File: src/rtl/ltlf_trace_player_if.sv
// Purpose: host + monitor signal bundle for ltlf_trace_player.
// Latency: n/a (wires only).
// Backpressure: none; host writes are dropped when the buffer is full or the player is busy.
// Ports (master = host/monitor side, slave = player side):
//   wr_en, wr_sym, clr_trace, start : host commands to the player
//   wr_full, len, busy              : buffer / player status
//   mon_rst, run, A, B              : stimulus to the LTLf monitor
//   report_in                       : monitor report back to the player
//   done, verdict                   : end-of-trace pulse and captured verdict
interface ltlf_trace_player_if #(
  parameter int AW = 4
);
  logic          wr_en;
  logic [1:0]    wr_sym;
  logic          clr_trace;
  logic          start;
  logic          wr_full;
  logic [AW:0]   len;
  logic          busy;
  logic          mon_rst;
  logic          run;
  logic          A;
  logic          B;
  logic          report_in;
  logic          done;
  logic          verdict;

  modport master (
    output wr_en, wr_sym, clr_trace, start, report_in,
    input  wr_full, len, busy, mon_rst, run, A, B, done, verdict
  );

  modport slave (
    input  wr_en, wr_sym, clr_trace, start, report_in,
    output wr_full, len, busy, mon_rst, run, A, B, done, verdict
  );
endinterface

File: src/rtl/ltlf_trace_player.sv
// Purpose: buffers a finite {A,B} trace, replays it into an LTLf monitor, captures the verdict.
// Latency: start -> first run cycle 2 cycles; start -> done count+3 cycles (1 cycle for empty trace).
// Backpressure: none; wr_en/clr_trace/start are ignored while busy, writes dropped when full.
// Ports: clk, rst (sync, active-high) plus bus (slave modport of ltlf_trace_player_if):
//   host side  wr_en/wr_sym/clr_trace/start in, wr_full/len/busy/done/verdict out
//   monitor    mon_rst/run/A/B out, report_in in
module ltlf_trace_player #(
  parameter int DEPTH = 16,
  parameter int AW    = 4
) (
  input  logic                  clk,
  input  logic                  rst,
  ltlf_trace_player_if.slave    bus
);

  typedef enum logic [2:0] {
    IDLE   = 3'd0,
    CLR    = 3'd1,
    PLAY   = 3'd2,
    SETTLE = 3'd3,
    FIN    = 3'd4
  } state_t;

  localparam logic [AW:0] ONE   = (AW+1)'(1);
  localparam logic [AW:0] FULLC = (AW+1)'(DEPTH);

  state_t          state;
  state_t          state_nxt;
  logic [1:0]      mem [DEPTH];
  logic [AW:0]     count;
  logic [AW-1:0]   rd_ptr;
  logic            verdict_q;
  logic            full;
  logic            last_sym;
  logic            do_wr;

  assign full     = (count == FULLC);
  assign last_sym = ({1'b0, rd_ptr} == (count - ONE));

  // start takes priority over clr_trace, which takes priority over wr_en.
  assign do_wr = (state == IDLE) && !bus.start && !bus.clr_trace && bus.wr_en && !full;

  // Next-state logic.
  always_comb begin
    state_nxt = state;
    case (state)
      IDLE:    if (bus.start) state_nxt = (count == '0) ? FIN : CLR;
      CLR:     state_nxt = PLAY;
      PLAY:    if (last_sym) state_nxt = SETTLE;
      SETTLE:  state_nxt = FIN;
      FIN:     state_nxt = IDLE;
      default: state_nxt = IDLE;
    endcase
  end

  // Outputs decode state/mem flops only, never the host inputs.
  always_comb begin
    bus.mon_rst = 1'b0;
    bus.run     = 1'b0;
    bus.A       = 1'b0;
    bus.B       = 1'b0;
    bus.done    = 1'b0;
    case (state)
      CLR:  bus.mon_rst = 1'b1;
      PLAY: begin
        bus.run = 1'b1;
        bus.A   = mem[rd_ptr][1];
        bus.B   = mem[rd_ptr][0];
      end
      FIN:  bus.done = 1'b1;
      default: ;
    endcase
  end

  assign bus.busy    = (state != IDLE);
  assign bus.len     = count;
  assign bus.wr_full = full;
  assign bus.verdict = verdict_q;

  always_ff @(posedge clk) begin
    if (rst) begin
      state     <= IDLE;
      count     <= '0;
      rd_ptr    <= '0;
      verdict_q <= 1'b0;
    end else begin
      state <= state_nxt;
      case (state)
        IDLE: begin
          if (bus.start) begin
            rd_ptr <= '0;
            // An empty trace has nothing to prove: it fails.
            if (count == '0) verdict_q <= 1'b0;
          end else if (bus.clr_trace) begin
            count <= '0;
          end else if (do_wr) begin
            count <= count + ONE;
          end
        end
        PLAY:    rd_ptr <= rd_ptr + 1'b1;
        // Monitor report is registered, so it reflects the last symbol during SETTLE.
        SETTLE:  verdict_q <= bus.report_in;
        default: ;
      endcase
    end
  end

  // Buffer storage carries no reset; contents are only read below count.
  always_ff @(posedge clk) begin
    if (do_wr) mem[count[AW-1:0]] <= bus.wr_sym;
  end

endmodule

File: src/flat_wrapper.sv
// flat-port wrapper written by rule: the top's interface ports become plain ports
module ltlf_trace_player_flat 
#(
  parameter int DEPTH = 16,
  parameter int AW    = 4
)
  (clk, rst, bus_wr_en, bus_wr_sym, bus_clr_trace, bus_start, bus_report_in, bus_wr_full, bus_len, bus_busy, bus_mon_rst, bus_run, bus_A, bus_B, bus_done, bus_verdict);
  ltlf_trace_player_if #(.AW(AW)) bus_i ();
  input  logic clk;
  input  logic rst;
  input wire logic [$bits(bus_i.wr_en)-1:0] bus_wr_en;
  input wire logic [$bits(bus_i.wr_sym)-1:0] bus_wr_sym;
  input wire logic [$bits(bus_i.clr_trace)-1:0] bus_clr_trace;
  input wire logic [$bits(bus_i.start)-1:0] bus_start;
  input wire logic [$bits(bus_i.report_in)-1:0] bus_report_in;
  output wire logic [$bits(bus_i.wr_full)-1:0] bus_wr_full;
  output wire logic [$bits(bus_i.len)-1:0] bus_len;
  output wire logic [$bits(bus_i.busy)-1:0] bus_busy;
  output wire logic [$bits(bus_i.mon_rst)-1:0] bus_mon_rst;
  output wire logic [$bits(bus_i.run)-1:0] bus_run;
  output wire logic [$bits(bus_i.A)-1:0] bus_A;
  output wire logic [$bits(bus_i.B)-1:0] bus_B;
  output wire logic [$bits(bus_i.done)-1:0] bus_done;
  output wire logic [$bits(bus_i.verdict)-1:0] bus_verdict;
  assign bus_i.wr_en = bus_wr_en;
  assign bus_i.wr_sym = bus_wr_sym;
  assign bus_i.clr_trace = bus_clr_trace;
  assign bus_i.start = bus_start;
  assign bus_i.report_in = bus_report_in;
  assign bus_wr_full = bus_i.wr_full;
  assign bus_len = bus_i.len;
  assign bus_busy = bus_i.busy;
  assign bus_mon_rst = bus_i.mon_rst;
  assign bus_run = bus_i.run;
  assign bus_A = bus_i.A;
  assign bus_B = bus_i.B;
  assign bus_done = bus_i.done;
  assign bus_verdict = bus_i.verdict;
  ltlf_trace_player #(.DEPTH(DEPTH), .AW(AW)) u_core (.clk(clk), .rst(rst), .bus(bus_i));
endmodule
File: config.mk
export PLATFORM = asap7
export DESIGN_NAME = ltlf_trace_player_flat
export DESIGN_NICKNAME = d
export VERILOG_FILES = /design/src/rtl/ltlf_trace_player_if.sv /design/src/rtl/ltlf_trace_player.sv /design/src/flat_wrapper.sv
export SDC_FILE = /design/constraint.sdc
export NUM_CORES = 1
export LEC_CHECK = 0
export CORE_MARGIN = 2
export CORE_UTILIZATION = 32
export CORNER = BC
export DETAILED_ROUTE_END_ITERATION = 16
export DONT_BUFFER_PORTS = 1
export GPL_ROUTABILITY_DRIVEN = 1
export HOLD_SLACK_MARGIN = 5.0
export PLACE_DENSITY = 0.48
export SYNTH_ARGS = -nofsm -noshare
export SYNTH_HDL_FRONTEND = slang
export SYNTH_SLANG_ARGS = --single-unit
File: constraint.sdc
# times in ps, capacitances in fF
create_clock -name clk -period 250 [get_ports clk]
set_input_delay 37.5 -clock clk [delete_from_list [all_inputs] [get_ports clk]]
set_output_delay 37.5 -clock clk [all_outputs]
set_load 2 [all_outputs]
==> results.md, run 1 <==
- Total track usage: 4.55%
- Share of post-route cells with drive strength above 1: a little under two fifths
- Largest net degree at the start of global routing: 20
- Post-DP HPWL: 623 um
- Post-Route Skew: approximately 3 ps
- Die Width: ~15 um
- Routed wl M3: between 400 and 500 um
- Vias in the first global route: ~2500
- Peak VDD IR: approximately 6300 uV
- GRT overflow: 0
- Clock sinks: roughly 50
- Fin. Hold Viols: 0
- Sequential area share after synthesis: 37.6%
- Post-Layout Inst Area: 42.0 um^2
- Top-count cell post-synth: DFFHQNx1
- Worst min-delay path class: input port to flip-flop
- Critical path class: flip-flop to output port
- H-tree Lvls: 2
- Final setup fails: 0
- TritonRoute pass-1 iters: 2
- Total power: roughly 0.65 mW
- Synth Cell Area: between 30 and 40 um^2
- Yosys Warn Count: 1
- CP peak stage delay: ~52 ps
- CTS clock-pin slew for the worst setup and hold paths: ~23 ps
- Worst slew margin: around 81%
- CORE AREA: approximately 110 um^2
- Leading area contributor after synthesis: DFFHQNx1
- Starting Density: around 33%
- Routed vias: about 2700
- Die Y: 14.9 um
- Ant. Diodes: 0
- Share of async-settable or async-resettable flops after synthesis: 0%
- Max-cap violations: 0
- Peak Freq: 4.06 GHz
- Num ports: 21
- Period utilization: 98.6%
- Commonest cells in the netlist: 49 x DFFHQNx1, 46 x NAND2x1, 39 x OA21x2, 23 x INVx1, 15 x NOR2x1
- PwrDens: 15600 mW/mm^2
- Iter 0 DRT Violations: 36
- Worst-skew pair later-pin latency: 45 ps
- WP data required: 213 ps
- Crit. End Element: output port
- Global placer's final weighted congestion: ~0.54
- Worst EP arrival: around 210 ps
- Hold slack: approximately 5.9 ps
- Post-synthesis register bit count: a little under 50
- Slew Viols, Final: 0
- M2 WL: between 300 and 400 um
- NumNets Final: 320
- IO Port Bufs: 0
- RSZ-0062 raised after global routing: yes
- Syn Nets: 309
- Top FF cell, synth: DFFHQNx1
- Worst path cell trace: BUFx6f -> NAND2x1 -> OA211x2 -> OR3x1 -> OA21x2 -> AO32x1
- Area Overhead vs Synth: 10.6%
- Clock tree root buffer cell: BUFx4
- Syn Inst Count: ~300
- WL per Instance: 2.21 um
- Minimum clock period: ~250 ps
- Netlist cell types: 28
- Post-DP Area: 39.6 um^2
- Syn avg cell area: 0.126 um^2
- Worst-path cell with the longest stage delay: DFFHQNx2
- Wirelength, routed: roughly 870 um
- Drt drc: 0
- CTS tree: built
- Via density per instance: 6.87
- Antenna viol nets, final: 0
- Critical path launch point type: flip-flop
- Status: complete, no violations
- First-pass GRT wire length: 1300 um
- Routed wl M4: 63 um
- Clk buf depth: 2
- Die area: about 220 um^2
- Area contributors post-synth: DFFHQNx1 38%, NAND2x1 11%, OA21x2 10%, OA211x2 3.7%, NOR2x1 3.5%
- LEAKAGE: 28.7 nW
- Num CTS Buffers: 5
- Worst slew pin tran: 62.2 ps
- Share of the synthesized area in the top cell type: a little under two fifths
- # rows: 39
- Critical-path maximum fanout: 5
-- stage by stage --
| stage | std cells | worst slack [ps] | util (%) | setup TNS (ps) |
|---|---|---|---|---|
| after detailed placement | 370 | 39.7 | 34.9 | 0 |
| after global routing | 391 | -4.58 | 36.9 | -8.84 |
| final | 391 | 3.61 | 36.9 | 0 |
| after CTS | 389 | 0.262 | 36.8 | 0 |
| after global placement | 370 | 40.7 | 34.9 | 0 |
| after floorplan | 301 | 32.7 | - | 0 |
-- registers in the layout, summed over array words and instances (netlist names), named ones only --
register,flops
u_core.bus.len,5
u_core.bus.verdict,1
u_core.mem,32
u_core.rd_ptr,4
u_core.state,3
-- logic make-up after synthesis --
logic type      count (synthesis)  synth area share (%)
flops                          49                  37.6
simple gates                  122                  30.4
buf+inv                        40                  6.14
xor+xnor                        4                  1.69
compound gates                 86                  24.2
-- power by group --
part / switching [mW] / internal (mW) / total (mW) / leakage, nW
combinational: 0.0419 / 0.0430 / 0.0849 / 20.4
sequential: 0.0124 / 0.314 / 0.327 / 7.16
clock: 0.109 / 0.132 / 0.242 / 1.16
-- critical path, delay by kind of cell (launching register included) --
| kind | cells | cell delay (ps) |
|---|---|---|
| compound gates | 3 | 65 |
| simple gates | 2 | 27 |
| flops | 1 | 52 |
| buf+inv | 1 | 18 |
-- per-layer routing --
layer	GRT usage (%)	up-vias	share of wire, %
M4	2.15	15	7.3
M3	8.59	104	47
M1	-	1061	-
M2	10.4	1508	44
M6	0	0	0
M7	0	-	0
M5	1.00	0	1.6
-- repair_timing --
action                     CTS  global route
resized for setup            2             3
hold buffers                 8             0
hold endpoints to repair    41             0
setup endpoints to repair    2             2
setup buffers                3             0
cloned                       0             2
pin swaps                    0             5
-- worst paths after layout --
| kind | startpoint | end | slack, ps | cells past startpoint |
|---|---|---|---|---|
| min | bus_wr_sym[0] | u_core.mem[2][0]$_DFFE_PP_ | 6 | 2 |
| max reg2reg | u_core.state[2]$_SDFFE_PP0P_ | u_core.mem[13][0]$_DFFE_PP_ | 41 | 6 |
| min reg2reg | u_core.mem[6][0]$_DFFE_PP_ | u_core.mem[6][0]$_DFFE_PP_ | 38 | 1 |
| max | flip-flop | bus_B | 4 | 6 |
-- final cells by class --
cell class	instances	area (um^2)
clock buffers	7	1.18
clock inverters	1	0.117
inverters	25	1.14
multi-input cells	212	21.4
repair buffers	19	1.59
flip-flops and latches	49	14.3
well taps	78	2.27
fillers	546	71.7
-- cell usage in the layout (no fill, tap or decap), types with 2 or more instances in the layout --
cell type  count
NAND2x1       46
OR4x2         10
AND4x1         4
OR3x1         14
OAI21x1       10
AND3x1         7
INVx2          3
XNOR2x2        4
AND2x2        12
NOR2x1        15
BUFx3          9
OR2x2          3
AND5x1         4
OA21x2        39
OA211x2       12
INVx1         22
BUFx2          9
AOI211x1       2
AO21x1        14
BUFx4          5
OR4x1          4
DFFHQNx2       3
AOI21x1        5
DFFHQNx1      46
AO32x1         3
(Power assumes the default switching activity.)
==> run 2: changes to the inputs <==
- GPL_TIMING_DRIVEN: not set -> 0
==> run 2 against run 1 <==
Net effect: clock skew up 0.39 ps; critical path type unchanged; global-route usage down 0.076 points; largest power group unchanged; sequential power about the same; routed wire length down 3.2%.
==> results.md, run 2 (synthesized netlist as in run 1, its figures left out) <==
- Status: complete, no violations (unchanged)
- Routed vias: 2637 (was 2688)
- Fin. Hold Viols: 0 (unchanged)
- Die Y: 14.9 um (unchanged)
- TritonRoute pass-1 iters: 3 (was 2)
- Num ports: 21 (unchanged)
- Critical path class: flip-flop to output port (unchanged)
- Hold Crit Depth: 2 (unchanged)
- Cell internal pwr: 0.469 mW (was 0.490 mW)
- Clk buf depth: 2 (unchanged)
- Via density per instance: 6.68 (was 6.87)
- Share of post-route cells with drive strength above 1: 37.9% (was 36.7%)
- PwrDens: 14700 mW/mm^2 (was 15600 mW/mm^2)
- GRT overflow: 0 (unchanged)
- RSZ-0062 raised after global routing: yes (unchanged)
- Crit. End Element: output port (unchanged)
- Max reg flops: 32 (unchanged)
- Routed wl M4: 75 um (was 63 um)
- Largest net degree at the start of global routing: 15 (was 20)
- Final setup fails: 0 (unchanged)
- Worst slew margin: 82.2% (was 80.6%)
- CTS tree: built (unchanged)
- Commonest non-fill, non-tap cell in the layout: DFFHQNx1
- Post-Route Skew: 3.45 ps (was 3.06 ps)
- First-pass GRT wire length: 1260 um (was 1300 um)
- Routed wl M3: 400 um (was 406 um)
- Hold slack: 6.65 ps (was 5.92 ps)
- Die Width: 14.9 um (unchanged)
- Critical path launch point type: flip-flop (unchanged)
- Clock share of power: 33.7% (was 37.0%)
- Total power: 0.623 mW (was 0.653 mW)
- Max-cap violations: 0 (unchanged)
- Iter 0 DRT Violations: 64 (was 36)
- Ant. Diodes: 0 (unchanged)
- Period utilization: 99.5% (was 98.6%)
- Worst-skew pair later-pin latency: 45 ps (about the same)
- Worst slew pin tran: 56.8 ps (was 62.2 ps)
- Total track usage: 4.48% (was 4.55%)
- NumNets Final: 325 (was 320)
- Global placer's final weighted congestion: 0.529 (was 0.542)
- M2 WL: 350 um (was 382 um)
- Clock sinks: 49 (unchanged)
- Num CTS Buffers: 5 (unchanged)
- Most frequent cells in the layout: 46 x DFFHQNx1, 45 x NAND2x1, 39 x OA21x2, 22 x INVx1 (was 46 x NAND2x1, 46 x DFFHQNx1, 39 x OA21x2, 22 x INVx1, 15 x NOR2x1)
- H-tree Lvls: 2 (unchanged)
- WL per Instance: 2.12 um (was 2.21 um)
- Peak Freq: 4.02 GHz (was 4.06 GHz)
- CORE AREA: 114 um^2 (unchanged)
- Post-DP HPWL: 634 um (was 623 um)
- Worst EP arrival: 211 ps (was 209 ps)
- R2r worst-path depth: 7 (was 6)
- Starting Density: 33.4% (unchanged)
- Slew Viols, Final: 0 (unchanged)
- Drt drc: 0 (unchanged)
- Worst min-delay path class: input port to flip-flop (unchanged)
- Reg-to-reg slack, setup: 27 ps (was 41 ps)
- Post-Layout Inst Area: 42.3 um^2 (was 42.0 um^2)
- CTS clock-pin slew for the worst setup and hold paths: 20 ps (was 23 ps)
- # fillers: 586 (was 546)
- Reg power frac: 52.4% (was 50.0%)
- # rows: 39 (unchanged)
- Wirelength, routed: 838 um (was 866 um)
- Setup_tns: 0 ps (unchanged)
- LEAKAGE: 29.2 nW (was 28.7 nW)
- Peak VDD IR: 4450 uV (was 6290 uV)
- Sw frac: 24.7% (was 25.0%)
- Die area: 222 um^2 (unchanged)
- Clock tree root buffer cell: BUFx4 (unchanged)
- Area Overhead vs Synth: 11.4% (was 10.6%)
- Vias in the first global route: 2361 (was 2468)
- Combinational power share: 13.9% (was 13.0%)
- P_sw: 0.154 mW (was 0.164 mW)
- Antenna viol nets, final: 0 (unchanged)
- Minimum clock period: 249 ps (was 246 ps)
- Critical-path maximum fanout: 7 (was 5)
- WP data required: 213 ps (about the same)
- Post-DP Area: 40.3 um^2 (was 39.6 um^2)
- IO Port Bufs: 0 (unchanged)
-- run 2: critical path, stage by stage, from the launching register on --
cell      delay [ps]
DFFHQNx2          50
BUFx6f            20
BUFx6f            14
OA211x2           21
OR3x1             21
OA21x2            13
AO32x1            26
-- run 2: metrics by stage --
| step | worst slack [ps] | util [%] | instances |
|---|---|---|---|
| final | 1.24 | 37.2 | 395 |
| after global routing | -4.72 | 37.2 | 395 |
| after CTS | 0.604 | 37.1 | 394 |
| after detailed placement | 11.5 | 35.4 | 379 |
| after global placement | 11.4 | 35.4 | 379 |
| after floorplan | 32.7 | - | 301 |
-- run 2: worst paths after layout --
kind	startpoint	endpoint
worst max-delay path	flip-flop	bus_A
worst max register to register	u_core.state[2]$_SDFFE_PP0P_	u_core.mem[5][1]$_DFFE_PP_
worst min-delay path	bus_wr_sym[1]	u_core.mem[2][1]$_DFFE_PP_
worst min register to register	u_core.mem[6][0]$_DFFE_PP_	u_core.mem[6][0]$_DFFE_PP_
-- run 2: cell type report --
cell class	count	area, um^2	area share, %
inverters	25	1.18	2.79
flip-flops and latches	49	14.3	33.8
well taps	78	2.27	5.37
repair buffers	9	0.773	1.83
multi-input cells	212	21.4	50.6
plain buffers	15	1.28	3.03
clock buffers	7	1.06	2.51
-- run 2: routing by layer --
metal  vias to the layer above  share of wire [%]  GRT usage [%]
M1                        1071                  -              -
M2                        1439                 42           9.84
M3                         113                 48           8.77
M4                          14                8.9           2.22
M5                           0                1.4          0.946
M6                           0                  0              0
M7                           -                  0              0
-- run 2: repair_timing --
item                                   CTS  global route
pin swaps                                2             0
hold buffers                             5             0
setup buffers                            3             1
resized for setup                       10             1
setup endpoints to repair                2             2
cloned                                   0             0
endpoints found under the hold margin   12             0
-- run 2: power groups by stage --
| stage | clock network [mW] | logic (mW) | registers [mW] |
|---|---|---|---|
| 6_report | 0.210 | 0.0867 | 0.327 |
| 4_1_cts | 0.214 | 0.0853 | 0.328 |
| 3_5_place_dp | 0 | 0.0818 | 0.339 |
| 5_1_grt | 0.223 | 0.0911 | 0.327 |
| 2_1_floorplan | 0 | 0.0745 | 0.338 |
| 3_3_place_gp | 0 | 0.0817 | 0.339 |
==> run 3: changes to the inputs <==
- CORE_UTILIZATION: 32 -> 57
- PLACE_DENSITY: 0.48 -> 0.75
- RECOVER_POWER: not set -> 50
==> run 3 against run 2 <==
Net effect: die area fell by 33%; clock-buffer cell count rose by 1; sequential share of layout area rose by 0.51 points; global-route usage rose by 1.6 points; critical endpoint unchanged; largest cell class unchanged.
==> results.md, run 3 (synthesized netlist as in run 1, its figures left out) <==
- Critical-path maximum fanout: 5 (was 7)
- Worst slew pin tran: 61.4 ps (was 56.8 ps)
- Die Width: 12.2 um (was 14.9 um)
- Cell internal pwr: 0.449 mW (was 0.469 mW)
- CP Depth: 6 (unchanged)
- Combinational power share: 14.5% (was 13.9%)
- Total track usage: 6.10% (was 4.48%)
- Iter 0 DRT Violations: 94 (was 64)
- Global routing M2 resource utilization: 14.3% (was 9.84%)
- Worst-skew pair later-pin latency: 42 ps (was 45 ps)
- Post-DP Area: 39.7 um^2 (was 40.3 um^2)
- Inst Count DP: 359 (was 379)
- CTS tree: built (unchanged)
- Max reg flops: 32 (unchanged)
- RSZ-0062 raised after global routing: yes (unchanged)
- Via density per instance: 7.20 (was 6.68)
- Clk buf depth: 2 (unchanged)
- TritonRoute pass-1 iters: 5 (was 3)
- Total power: 0.597 mW (was 0.623 mW)
- Wirelength, routed: 753 um (was 838 um)
- Post-Layout Inst Area: 41.7 um^2 (was 42.3 um^2)
- Area Overhead vs Synth: 9.79% (was 11.4%)
- Post-Route Skew: 4.99 ps (was 3.45 ps)
- Post-layout util: 65.8% (was 37.2%)
- Num ports: 21 (unchanged)
- R2r worst-path depth: 7 (unchanged)
- Reg area: 14.3 um^2 (unchanged)
- Peak Freq: 4.05 GHz (was 4.02 GHz)
- M4 Use GR: 1.52% (was 2.22%)
- Worst EP arrival: 209 ps (was 211 ps)
- CTS clock-pin slew for the worst setup and hold paths: 33 ps (was 20 ps)
- Area taken by multi-input logic gates: 21.3 um^2 (was 21.4 um^2)
- Final Worst Setup Slack: 3.16 ps (was 1.24 ps)
- LEAKAGE: 29.5 nW (was 29.2 nW)
- Clock sinks: 49 (unchanged)
- Post-DP HPWL: 550 um (was 634 um)
- GRT overflow: 0 (unchanged)
- CP bufs+invs: 1 (was 2)
- Drt drc: 0 (unchanged)
- Most frequent cells in the layout: 46 x NAND2x1, 46 x DFFHQNx1, 39 x OA21x2, 25 x BUFx2, 22 x INVx1 (was 46 x DFFHQNx1, 45 x NAND2x1, 39 x OA21x2, 22 x INVx1)
- IO Port Bufs: 0 (unchanged)
- Pre-CTS setup slack: 12.5 ps (was 11.5 ps)
- Final setup fails: 0 (unchanged)
- Max-cap violations: 0 (unchanged)
- Share of post-route cells with drive strength above 1: 37.1% (was 37.9%)
- Worst min-delay path class: input port to flip-flop (unchanged)
- Antenna viol nets, final: 0 (unchanged)
- Minimum clock period: 247 ps (was 249 ps)
- Reg2reg end: u_core.mem[11][1]$_DFFE_PP_ (was u_core.mem[5][1]$_DFFE_PP_)
- Worst slew margin: 80.8% (was 82.2%)
- GRT busiest layer: M2 (unchanged)
- Period utilization: 98.7% (was 99.5%)
- CP peak stage delay: 53 ps (was 50 ps)
- Peak VDD IR: 4460 uV (was 4450 uV)
- Slew Viols, Final: 0 (unchanged)
- Clock share of power: 31.0% (was 33.7%)
- H-tree Lvls: 2 (unchanged)
- Critical path class: flip-flop to output port (unchanged)
- NumNets Final: 325 (unchanged)
- Starting Density: 59.9% (was 33.4%)
- M3 GRT Util: 12.3% (was 8.77%)
- # rows: 29 (was 39)
- CP endpoint: bus_A (unchanged)
- Hold slack: 7.17 ps (was 6.65 ps)
- WP data required: 213 ps (about the same)
- Clock tree root buffer cell: BUFx2 (was BUFx4)
- Routed vias: 2708 (was 2637)
- Worst path top cell family by delay: compound AO/OA/AOI/OAI gates (unchanged)
- Ant. Diodes: 0 (unchanged)
- WL per Instance: 2.00 um (was 2.12 um)
- Worst path cell trace: BUFx6f -> NAND2x1 -> OA211x2 -> OR3x1 -> OA21x2 -> AO32x1 (was BUFx6f -> BUFx6f -> OA211x2 -> OR3x1 -> OA21x2 -> AO32x1)
- Sw frac: 24.8% (was 24.7%)
- Layout Cells excl Fill: 376 (was 395)
- # fillers: 355 (was 586)
- Worst r2r src: u_core.state[2]$_SDFFE_PP0P_ (unchanged)
- CORE AREA: 63.4 um^2 (was 114 um^2)
- Die area: 148 um^2 (was 222 um^2)
- Die Y: 12.2 um (was 14.9 um)
- Worst-path cell with the longest stage delay: DFFHQNx2 (unchanged)
- Status: complete, no violations (unchanged)
- Critical path launch point type: flip-flop (unchanged)
- First-pass GRT wire length: 1190 um (was 1260 um)
- Fin. Hold Viols: 0 (unchanged)
- Vias in the first global route: 2415 (was 2361)
- Reg-to-reg slack, setup: 17 ps (was 27 ps)
- Reg power frac: 54.6% (was 52.4%)
- Largest net degree at the start of global routing: 15 (unchanged)
- PwrDens: 14300 mW/mm^2 (was 14700 mW/mm^2)
- Num CTS Buffers: 5 (unchanged)
- P_sw: 0.148 mW (was 0.154 mW)
- Setup_tns: 0 ps (unchanged)
- Crit. End Element: output port (unchanged)
- Global placer's final weighted congestion: 0.574 (was 0.529)
[run 3: cell types whose count changed in the layout (fill, tap and decap cells not counted), sizes merged]
cell and change:
BUF +1
[run 3: power groups by stage]
stage | logic, mW | clock network (mW) | registers [mW]
floorplan | 0.0745 | 0 | 0.338
global placement | 0.0801 | 0 | 0.339
detailed placement | 0.0808 | 0 | 0.339
CTS | 0.0871 | 0.186 | 0.326
global route | 0.0904 | 0.196 | 0.327
finish | 0.0865 | 0.185 | 0.326
[run 3: timing repair]
item                                    4_1_cts  5_1_grt
hold buffers                                  4        0
setup buffers                                 3        0
pin swaps                                     0        4
cloned                                        0        2
endpoints found under the setup margin        2        2
gates resized for setup                       9       12
endpoints found under the hold margin        12        0
[run 3: layout make-up]
cell class | count | share of cell area, %
sequential | 49 | 34.4
multi-input combinational | 212 | 51.0
clock buffer | 8 | 2.27
tap | 58 | 4.05
inverter | 25 | 2.83
buffer | 15 | 3.43
timing repair buffer | 9 | 2.03
[run 3: how the worst min path moves through the flow]
stage,slack (ps),startpoint,end,cells past startpoint
2_1_floorplan,34,u_core.mem[6][0]$_DFFE_PP_,u_core.mem[6][0]$_DFFE_PP_,1
3_3_place_gp,35,u_core.mem[6][0]$_DFFE_PP_,u_core.mem[6][0]$_DFFE_PP_,1
3_5_place_dp,35,u_core.mem[6][0]$_DFFE_PP_,u_core.mem[6][0]$_DFFE_PP_,1
4_1_cts,8,bus_report_in,u_core.bus.verdict$_SDFFE_PP0P_,2
5_1_grt,5,bus_start,u_core.state[2]$_SDFFE_PP0P_,3
6_report,7,bus_report_in,u_core.bus.verdict$_SDFFE_PP0P_,2
[run 3: worst reg2reg max path: stages (launching register included)]
cell	delay, ps
DFFHQNx2	48
BUFx2	21
NAND3x1	19
OR4x1	46
BUFx6f	24
OR4x2	39
NAND2x1	12
OA21x2	16
[run 3: metal layers]
metal	up-vias	wire length, um	share of wire (%)
M1	1072	-	-
M2	1444	307	41
M3	170	354	47
M4	22	69	9.2
M5	0	21	2.8
M6	0	0	0
M7	-	0	0
